### config.mk
export PLATFORM = asap7
export DESIGN_NAME = axil_mem_if_bridge
export DESIGN_NICKNAME = d
export VERILOG_FILES = /design/src/rtl/matmul_pkg.sv /design/src/rtl/axil_mem_if_bridge.sv
export SDC_FILE = /design/constraint.sdc
export NUM_CORES = 1
export LEC_CHECK = 0
export BUFFER_PORTS_ARGS = -buffer_cell BUFx2_ASAP7_75t_R
export CORE_UTILIZATION = 35
export CORNER = BC
export CTS_BUF_LIST = BUFx2_ASAP7_75t_R BUFx4_ASAP7_75t_R BUFx8_ASAP7_75t_R
export CTS_CLUSTER_DIAMETER = 10
export CTS_CLUSTER_SIZE = 24
export DETAILED_ROUTE_END_ITERATION = 12
export PLACE_DENSITY = 0.64
export SYNTH_ARGS = -nofsm -noshare
export SYNTH_HDL_FRONTEND = slang
export SYNTH_SLANG_ARGS = --single-unit
### constraint.sdc
# times in ps, capacitances in fF
create_clock -name clk -period 220 [get_ports clk]
set_clock_uncertainty 15 [all_clocks]
set_input_delay 0 -clock clk [delete_from_list [all_inputs] [get_ports clk]]
set_output_delay 0 -clock clk [all_outputs]
set_load 5 [all_outputs]
### src/rtl/matmul_pkg.sv
// matmul_pkg: shared bridge FSM states and AXI response codes
package matmul_pkg;
   typedef enum logic [2:0] {IDLE, WR_ISSUE, WR_RESP, RD_ISSUE, RD_DATA, RD_RESP} state_t;
   localparam logic [1:0] RESP_OKAY = 2'b00;
endpackage

### src/rtl/axil_mem_if_bridge.sv
// axil_mem_if_bridge: AXI4-Lite slave to registered single-port memory, one transaction in flight
module axil_mem_if_bridge
   import matmul_pkg::*;
#(
   parameter int ADDR_WIDTH = 32,
   parameter int DATA_WIDTH = 32,
   parameter int STRB_WIDTH = DATA_WIDTH / 8
) (
   input  logic                  clk,
   input  logic                  reset,
   input  logic [ADDR_WIDTH-1:0] s_axil_awaddr,
   input  logic                  s_axil_awvalid,
   output logic                  s_axil_awready,
   input  logic [DATA_WIDTH-1:0] s_axil_wdata,
   input  logic [STRB_WIDTH-1:0] s_axil_wstrb,
   input  logic                  s_axil_wvalid,
   output logic                  s_axil_wready,
   output logic [1:0]            s_axil_bresp,
   output logic                  s_axil_bvalid,
   input  logic                  s_axil_bready,
   input  logic [ADDR_WIDTH-1:0] s_axil_araddr,
   input  logic                  s_axil_arvalid,
   output logic                  s_axil_arready,
   output logic [DATA_WIDTH-1:0] s_axil_rdata,
   output logic [1:0]            s_axil_rresp,
   output logic                  s_axil_rvalid,
   input  logic                  s_axil_rready,
   output logic                  mem_if_write,
   output logic [ADDR_WIDTH-1:0] mem_if_address,
   output logic [DATA_WIDTH-1:0] mem_if_write_data,
   output logic [STRB_WIDTH-1:0] mem_if_write_strb,
   input  logic [DATA_WIDTH-1:0] mem_if_read_data
);
   state_t                state_q, state_d;
   logic                  wr_last_q, wr_last_d;
   logic [ADDR_WIDTH-1:0] addr_q, addr_d;
   logic [DATA_WIDTH-1:0] wdata_q, wdata_d, rdata_q, rdata_d;
   logic [STRB_WIDTH-1:0] wstrb_q, wstrb_d;
   logic                  grant_rd, grant_wr;
   // Round-robin grant in IDLE, next state and latched transaction fields
   always_comb begin
      grant_rd  = state_q == IDLE && s_axil_arvalid && (wr_last_q || !(s_axil_awvalid && s_axil_wvalid));
      grant_wr  = state_q == IDLE && s_axil_awvalid && s_axil_wvalid && !grant_rd;
      wr_last_d = grant_wr ? 1'b1 : grant_rd ? 1'b0 : wr_last_q;
      addr_d    = grant_rd ? s_axil_araddr : grant_wr ? s_axil_awaddr : addr_q;
      wdata_d   = grant_wr ? s_axil_wdata : wdata_q;
      wstrb_d   = grant_wr ? s_axil_wstrb : wstrb_q;
      rdata_d   = state_q == RD_DATA ? mem_if_read_data : rdata_q;
      state_d   = IDLE;
      case (state_q)
         IDLE:     state_d = grant_rd ? RD_ISSUE : grant_wr ? WR_ISSUE : IDLE;
         WR_ISSUE: state_d = WR_RESP;
         WR_RESP:  state_d = s_axil_bready ? IDLE : WR_RESP;
         RD_ISSUE: state_d = RD_DATA;
         RD_DATA:  state_d = RD_RESP;
         RD_RESP:  state_d = s_axil_rready ? IDLE : RD_RESP;
         default:  state_d = IDLE;
      endcase
   end
   // State and datapath registers; reset abandons any transaction in flight
   always_ff @(posedge clk) begin
      if (reset) begin
         state_q   <= IDLE;
         wr_last_q <= 1'b1;
         addr_q    <= '0;
         wdata_q   <= '0;
         wstrb_q   <= '0;
         rdata_q   <= '0;
      end else begin
         state_q   <= state_d;
         wr_last_q <= wr_last_d;
         addr_q    <= addr_d;
         wdata_q   <= wdata_d;
         wstrb_q   <= wstrb_d;
         rdata_q   <= rdata_d;
      end
   end
   assign s_axil_awready    = grant_wr;
   assign s_axil_wready     = grant_wr;
   assign s_axil_arready    = grant_rd;
   assign s_axil_bvalid     = state_q == WR_RESP;
   assign s_axil_bresp      = RESP_OKAY;
   assign s_axil_rvalid     = state_q == RD_RESP;
   assign s_axil_rresp      = RESP_OKAY;
   assign s_axil_rdata      = rdata_q;
   assign mem_if_write      = state_q == WR_ISSUE;
   assign mem_if_address    = addr_q;
   assign mem_if_write_data = wdata_q;
   assign mem_if_write_strb = wstrb_q;
endmodule

==> flow_summary.json, run 1 <==
{
  "run_status": "finished, violations left",
  "cts.clk_slew.worst_paths_ps": 23,
  "nFillCells": 748,
  "diodes": 0,
  "synth_area_per_cell_um2": 0.130,
  "clock_latency_ps": 49,
  "start_kind": "flip-flop",
  "cts_num_sinks": 104,
  "drcViolationCount": 0,
  "critPathKind": "reg2reg",
  "critPathArrivalTime_ps": 239,
  "pin_count": 249,
  "cap_viol_max_count": 0,
  "synth_cell_types": 25,
  "cts_root_buf": "BUFx4",
  "maxSlewViolCount": 0,
  "synthCells": 474,
  "dr.pass1.iters": 4,
  "cts_buffers": 9,
  "die_w_um": 15.3,
  "grt_pass1_wl_mm": 2.72,
  "synth-seq-cells": 104,
  "crit_path_max_fanout": 30,
  "setup_viol": 0,
  "async_flop_share_pct": 0,
  "gp_congestion": 0.561,
  "ys.flop_type": "DFFHQNx1",
  "via_per_inst": 5.88,
  "period_share_pct": 96.1,
  "r2r_start": "state_q[1]$_SDFF_PP0_",
  "failed_checks": "hold timing",
  "core_area_um2": 171,
  "cts.repair.resized": 0,
  "netlist_area_um2": 61.6,
  "setup.worst_path.end_class": "flip-flop",
  "rsz0062_at_grt": "no",
  "wl_m4_um": 291,
  "cts_tree": "done",
  "cp.required_ps": 248,
  "critPathMaxStageDelay_ps": 44,
  "wl_m3_mm": 1.03,
  "dp_hpwl_mm": 1.19,
  "setup_ws_ps": 8.65,
  "min_period_ps": 211,
  "crit_path_end": "s_axil_rdata[18]$_SDFFE_PP0P_",
  "m2_length_um": 662,
  "track_usage_pct": 9.03,
  "numPortBuffers": 244,
  "final_antenna_net_count": 0,
  "r2r_cells": 7,
  "critPathSlowestCell": "DFFHQNx1",
  "routed_wl_mm": 2.11,
  "preCtsSetupSlack_ps": 12.4,
  "grt_pass1_vias": 5874,
  "r2r_setup_slack_ps": 9,
  "r2r-end": "s_axil_rdata[18]$_SDFFE_PP0P_",
  "ir_worst_vdd_mv": 5.21,
  "whs_path_depth": 4,
  "overflow": 0,
  "grt_max_degree": 97,
  "yosysWarnings": 1,
  "power.leakage_nw": 71.6,
  "hold_path.class": "in2reg",
  "hold_viol_final": 61,
  "drive_gt1_share_pct": 70.4,
  "p_per_area_nw_per_um2": 16100,
  "start_util_pct": 35.9,
  "tightest_slew_ps": 101,
  "wl_per_cell_um": 1.80,
  "fin_util_pct": 63.2,
  "clockBufferDepth": 2,
  "slew_headroom_pct": 68.3,
  "die_h_um": 15.3,
  "crit_path_cell_trace": "BUFx3 -> INVx1 -> OR3x2 -> BUFx6f -> NAND2x1 -> OA211x2 -> BUFx2",
  "hold_path.startpoint": "s_axil_awaddr[15]",
  "syn_to_final_growth_pct": 75.8,
  "rows": 48,
  "drt_iter0_drc": 183,
  "critPathLaunch": "state_q[1]$_SDFF_PP0_",
  "finalSetupTns_ps": 0,
  "worst_hold_slack_ps": -29.7,
  "ys_seq_area_share_pct": 49.2,
  "die_area_um2": 233,
  "nets": 1206,
  "vias": 6871,
  "fmax_ghz": 4.73,
  "h-tree-depth": 3
}
[stage by stage]
| step | std cells | total power [mW] | cell area (µm²) |
|---|---|---|---|
| floorplan | 477 | 1.11 | 61.7 |
| global placement | 792 | 1.24 | 80.5 |
| detailed placement | 792 | 1.24 | 80.5 |
| CTS | 972 | 1.66 | 94.0 |
| global route | 1168 | 1.79 | 108 |
| finish | 1168 | 1.74 | 108 |
[cells in the mapped netlist, drive strengths merged (2+ instances only)]
cell type / n / share of area [%]
AND2: 3 / 0.43
AND3: 7 / 0.99
AO21: 26 / 3.7
AO222: 6 / 1.7
AO32: 25 / 4.7
AOI21: 2 / 0.38
BUF: 39 / 5.3
DFFHQN: 104 / 49
INV: 108 / 7.7
NAND2: 34 / 4.8
NOR2: 3 / 0.52
OA211: 71 / 13
OAI21: 2 / 0.38
OR2: 36 / 5.1
OR3: 3 / 0.43
[worst min path at each step]
stage	end	slack (ps)
after global placement	state_q[2]$_SDFF_PP0_	-0.04
after global routing	mem_if_address[10]$_SDFFE_PP0P_	-32
after floorplan	state_q[2]$_SDFF_PP0_	-20
final	mem_if_address[15]$_SDFFE_PP0P_	-30
after CTS	mem_if_address[11]$_SDFFE_PP0P_	-51
after detailed placement	state_q[2]$_SDFF_PP0_	0.3
[cell type report]
cell class | instances | area (µm²) | share of cell area (%)
Timing Repair Buffer | 618 | 45.5 | 42.0
Sequential cell | 104 | 30.3 | 28.0
Multi-Input combinational cell | 222 | 23.2 | 21.4
Inverter | 108 | 4.74 | 4.37
Tap cell | 96 | 2.80 | 2.58
Clock buffer | 11 | 1.17 | 1.08
Clock inverter | 5 | 0.379 | 0.350
Tie cell | 4 | 0.175 | 0.162
[repair_timing]
item                                    in CTS  in global routing
hold buffers                               163                196
hold endpoints to repair                   104                104
endpoints found under the setup margin       2                  0
setup buffers                                1                  0
[state kept, by name, indices dropped and copies added (netlist names)]
register and flops:
s_axil_rdata 32, state_q 3, mem_if_write_data 32, mem_if_address 32
wr_last_q 1, mem_if_write_strb 4
[routing by layer]
layer / part of all wire, % / up-vias / global-route usage, %
M1: - / 2749 / -
M2: 31 / 3422 / 18.3
M3: 49 / 567 / 16.7
M4: 14 / 133 / 5.39
M5: 5.6 / 0 / 4.20
M6: 0 / 0 / 0
M7: 0 / - / 0
[kinds of logic after synthesis]
kind of cell / synth area share, %
compound gates: 24.7
simple gates: 12.9
other cells: 0.0710
buf+inv: 13.0
flops: 49.2
[cell usage in the layout, fill, tap and decap left out]
master / instances
INVx3: 4
AND2x2: 3
AOI21x1: 2
OR3x2: 1
NAND2x1: 34
TIELOx1: 4
OA21x2: 1
AO221x1: 1
OAI21x1: 2
OR2x2: 36
BUFx2: 604
NOR2x2: 1
DFFHQNx1: 104
INVx1: 107
OA211x2: 71
NOR2x1: 2
AND4x1: 1
OR3x1: 2
AO222x2: 6
AO21x1: 26
INVx2: 1
AND3x1: 7
BUFx4: 9
BUFx8: 1
BUFx3: 11
AO32x1: 25
INVx4: 1
AND5x2: 1
BUFx6f: 4
[critical path, delay by kind of cell (launching register included)]
kind	cells	cell delay, ps
buffers and inverters	4	70
AOI/OAI and AO/OA	1	20
DFF	1	44
and+or+nand+nor	2	46
[report_power, final]
part	internal, mW	total, mW	leakage [nW]	switching [mW]
clock	0.137	0.382	1.14	0.244
combinational	0.282	0.546	53.4	0.264
sequential	0.792	0.812	17.0	0.0203
total	1.21	1.74	71.6	0.529
No activity file was read; power rests on OpenSTA's default activity.
==> inputs of run 2 (changes only) <==
--- a/config.mk
+++ b/config.mk
@@ -12,7 +12,7 @@
 export CTS_CLUSTER_DIAMETER = 10
 export CTS_CLUSTER_SIZE = 24
 export DETAILED_ROUTE_END_ITERATION = 12
-export PLACE_DENSITY = 0.64
+export PLACE_DENSITY = 0.69
 export SYNTH_ARGS = -nofsm -noshare
 export SYNTH_HDL_FRONTEND = slang
 export SYNTH_SLANG_ARGS = --single-unit
==> run 2 against run 1 <==
Net effect:
- the flow still finishes with violations (hold timing)
- via count rose by 2.7%
- hold slack got worse by 0.80 ps
- flip-flop and latch count did not move
- clock-buffer cell count rose by 1
- wire length rose by 2.8%
- non-clock buffer count rose by 1
- global-route usage rose by 0.59 points
- final cell count barely moved
- final area rose by 0.17%
- critical endpoint is now mem_if_write_data[31]$_SDFFE_PP0P_
- total power barely moved
- die area did not move
- first-iteration DRC count rose by 10%
==> flow_summary.json, run 2 (synthesis gave the netlist of run 1 again) <==
{
  "place_inst": 792,
  "final_cell_mix": "604 x BUFx2, 107 x INVx1, 104 x DFFHQNx1",
  "grt_max_degree": 67,
  "cp_num_cells": 7,
  "die_h_um": 15.3,
  "syn_to_final_growth_pct": 76.1,
  "setup_viol": 0,
  "whs_path_depth": 4,
  "numPortBuffers": 244,
  "internal-power_mw": 1.20,
  "instances_no_fill": 1169,
  "fmax_ghz": 4.67,
  "ir_worst_vdd_mv": 5.39,
  "drt_iter0_drc": 202,
  "wl_m3_mm": 1.08,
  "pwr-share-comb_pct": 31.6,
  "clockBufferDepth": 2,
  "r2r_cells": 7,
  "nets": 1207,
  "run_status": "finished, violations left",
  "final_antenna_net_count": 0,
  "crit_path_max_fanout": 36,
  "die_w_um": 15.3,
  "crit_path_cell_trace": "AND5x2 -> OAI21x1 -> BUFx3 -> BUFx6f -> OR2x2 -> BUFx2 -> OA211x2",
  "h-tree-depth": 3,
  "drcViolationCount": 0,
  "start_kind": "flip-flop",
  "cts_root_buf": "BUFx4",
  "cp.required_ps": 254,
  "via_per_inst": 6.04,
  "critPathLaunch": "state_q[0]$_SDFF_PP0_",
  "critPathMaxStageDelay_ps": 47,
  "setup.worst_path.end_class": "flip-flop",
  "min_period_ps": 214,
  "total_power_mw": 1.74,
  "tightest_slew_ps": 145,
  "rows": 48,
  "swShare_pct": 30.8,
  "track_usage_pct": 9.62,
  "r2r_setup_slack_ps": 6,
  "r2r-end": "mem_if_write_data[31]$_SDFFE_PP0P_",
  "routed_wl_mm": 2.17,
  "cap_viol_max_count": 0,
  "rsz0062_at_grt": "no",
  "cts_num_sinks": 104,
  "top_layer": "M5",
  "power.switching_mw": 0.536,
  "dp_hpwl_mm": 1.25,
  "start_util_pct": 35.9,
  "critPathTopFamily": "simple AND/OR/NAND/NOR gates",
  "drive_gt1_share_pct": 70.5,
  "pin_count": 249,
  "worst_hold_slack_ps": -30.5,
  "cts.clk_slew.worst_paths_ps": 24,
  "die_area_um2": 233,
  "wl_per_cell_um": 1.85,
  "dr.pass1.iters": 4,
  "crit_buf_inv": 3,
  "cts_tree": "done",
  "hold_viol_final": 61,
  "core_area_um2": 171,
  "vias": 7057,
  "clock_latency_ps": 49,
  "critPathArrivalTime_ps": 248,
  "power.leakage_nw": 71.8,
  "wl_m4_um": 304,
  "critPathSlowestCell": "DFFHQNx1",
  "cts_buffers": 9,
  "m2_length_um": 656,
  "critPathKind": "reg2reg",
  "diodes": 0,
  "seqPwrFrac_pct": 46.8,
  "finalSetupTns_ps": 0,
  "grt_pass1_wl_mm": 2.89,
  "hold_path.class": "in2reg",
  "p_clk_share_pct": 21.6,
  "slew_headroom_pct": 54.6,
  "r2r_start": "state_q[0]$_SDFF_PP0_",
  "overflow": 0,
  "grt_pass1_vias": 6035,
  "gp_congestion": 0.577,
  "fin_util_pct": 63.3,
  "failed_checks": "hold timing",
  "period_share_pct": 97.3,
  "maxSlewViolCount": 0,
  "crit_path_end": "mem_if_write_data[31]$_SDFFE_PP0P_",
  "layout_commonest_cell": "BUFx2",
  "p_per_area_nw_per_um2": 16000
}
## run 2: worst min-delay path by stage
stage | to | slack, ps | startpoint
after floorplan | state_q[2]$_SDFF_PP0_ | -20 | reset
after global placement | state_q[2]$_SDFF_PP0_ | -0.7 | reset
after detailed placement | state_q[2]$_SDFF_PP0_ | -0.2 | reset
after CTS | mem_if_address[11]$_SDFFE_PP0P_ | -52 | s_axil_araddr[11]
after global routing | mem_if_address[4]$_SDFFE_PP0P_ | -33 | s_axil_awaddr[4]
final | mem_if_address[7]$_SDFFE_PP0P_ | -30 | s_axil_awaddr[7]
## run 2: power groups by stage
stage	combinational, mW	clock [mW]	sequential [mW]
after floorplan	0.272	0	0.840
after global placement	0.398	0	0.842
after detailed placement	0.401	0	0.842
after CTS	0.463	0.382	0.813
after global routing	0.568	0.397	0.816
final	0.550	0.377	0.814
## run 2: routing by layer
layer  track usage, %  vias up
M2               18.6     3583
M1                  -     2751
M7                  0        -
M5               3.45        0
M3               18.8      583
M4               6.49      140
M6                  0        0
## run 2: cell type report
| cell class | instances | area (µm²) |
|---|---|---|
| Tap cell | 96 | 2.80 |
| Fill cell | 743 | 63.0 |
| Sequential cell | 104 | 30.3 |
| Timing Repair Buffer | 619 | 45.7 |
| Clock buffer | 12 | 1.14 |
| Multi-Input combinational cell | 222 | 23.2 |
| Inverter | 108 | 4.74 |
| Clock inverter | 4 | 0.365 |
| Tie cell | 4 | 0.175 |
## run 2: stage by stage
stage          setup WS [ps]  area, µm²
4_1_cts                 9.59       94.2
2_1_floorplan           21.8       61.7
6_report                6.00        109
3_3_place_gp            25.5       80.6
3_5_place_dp            21.3       80.6
5_1_grt                 1.16        109
## run 2: tightest hold or removal path, stage by stage
cell	delay, ps
BUFx2	10
BUFx2	12
BUFx2	12
AO21x1	14
## run 2: what timing repair did
action / 4_1_cts / 5_1_grt
resized for setup: 3 / 0
setup endpoints to repair: 2 / 0
hold endpoints to repair: 104 / 104
hold buffers: 163 / 196
setup buffers: 2 / 0
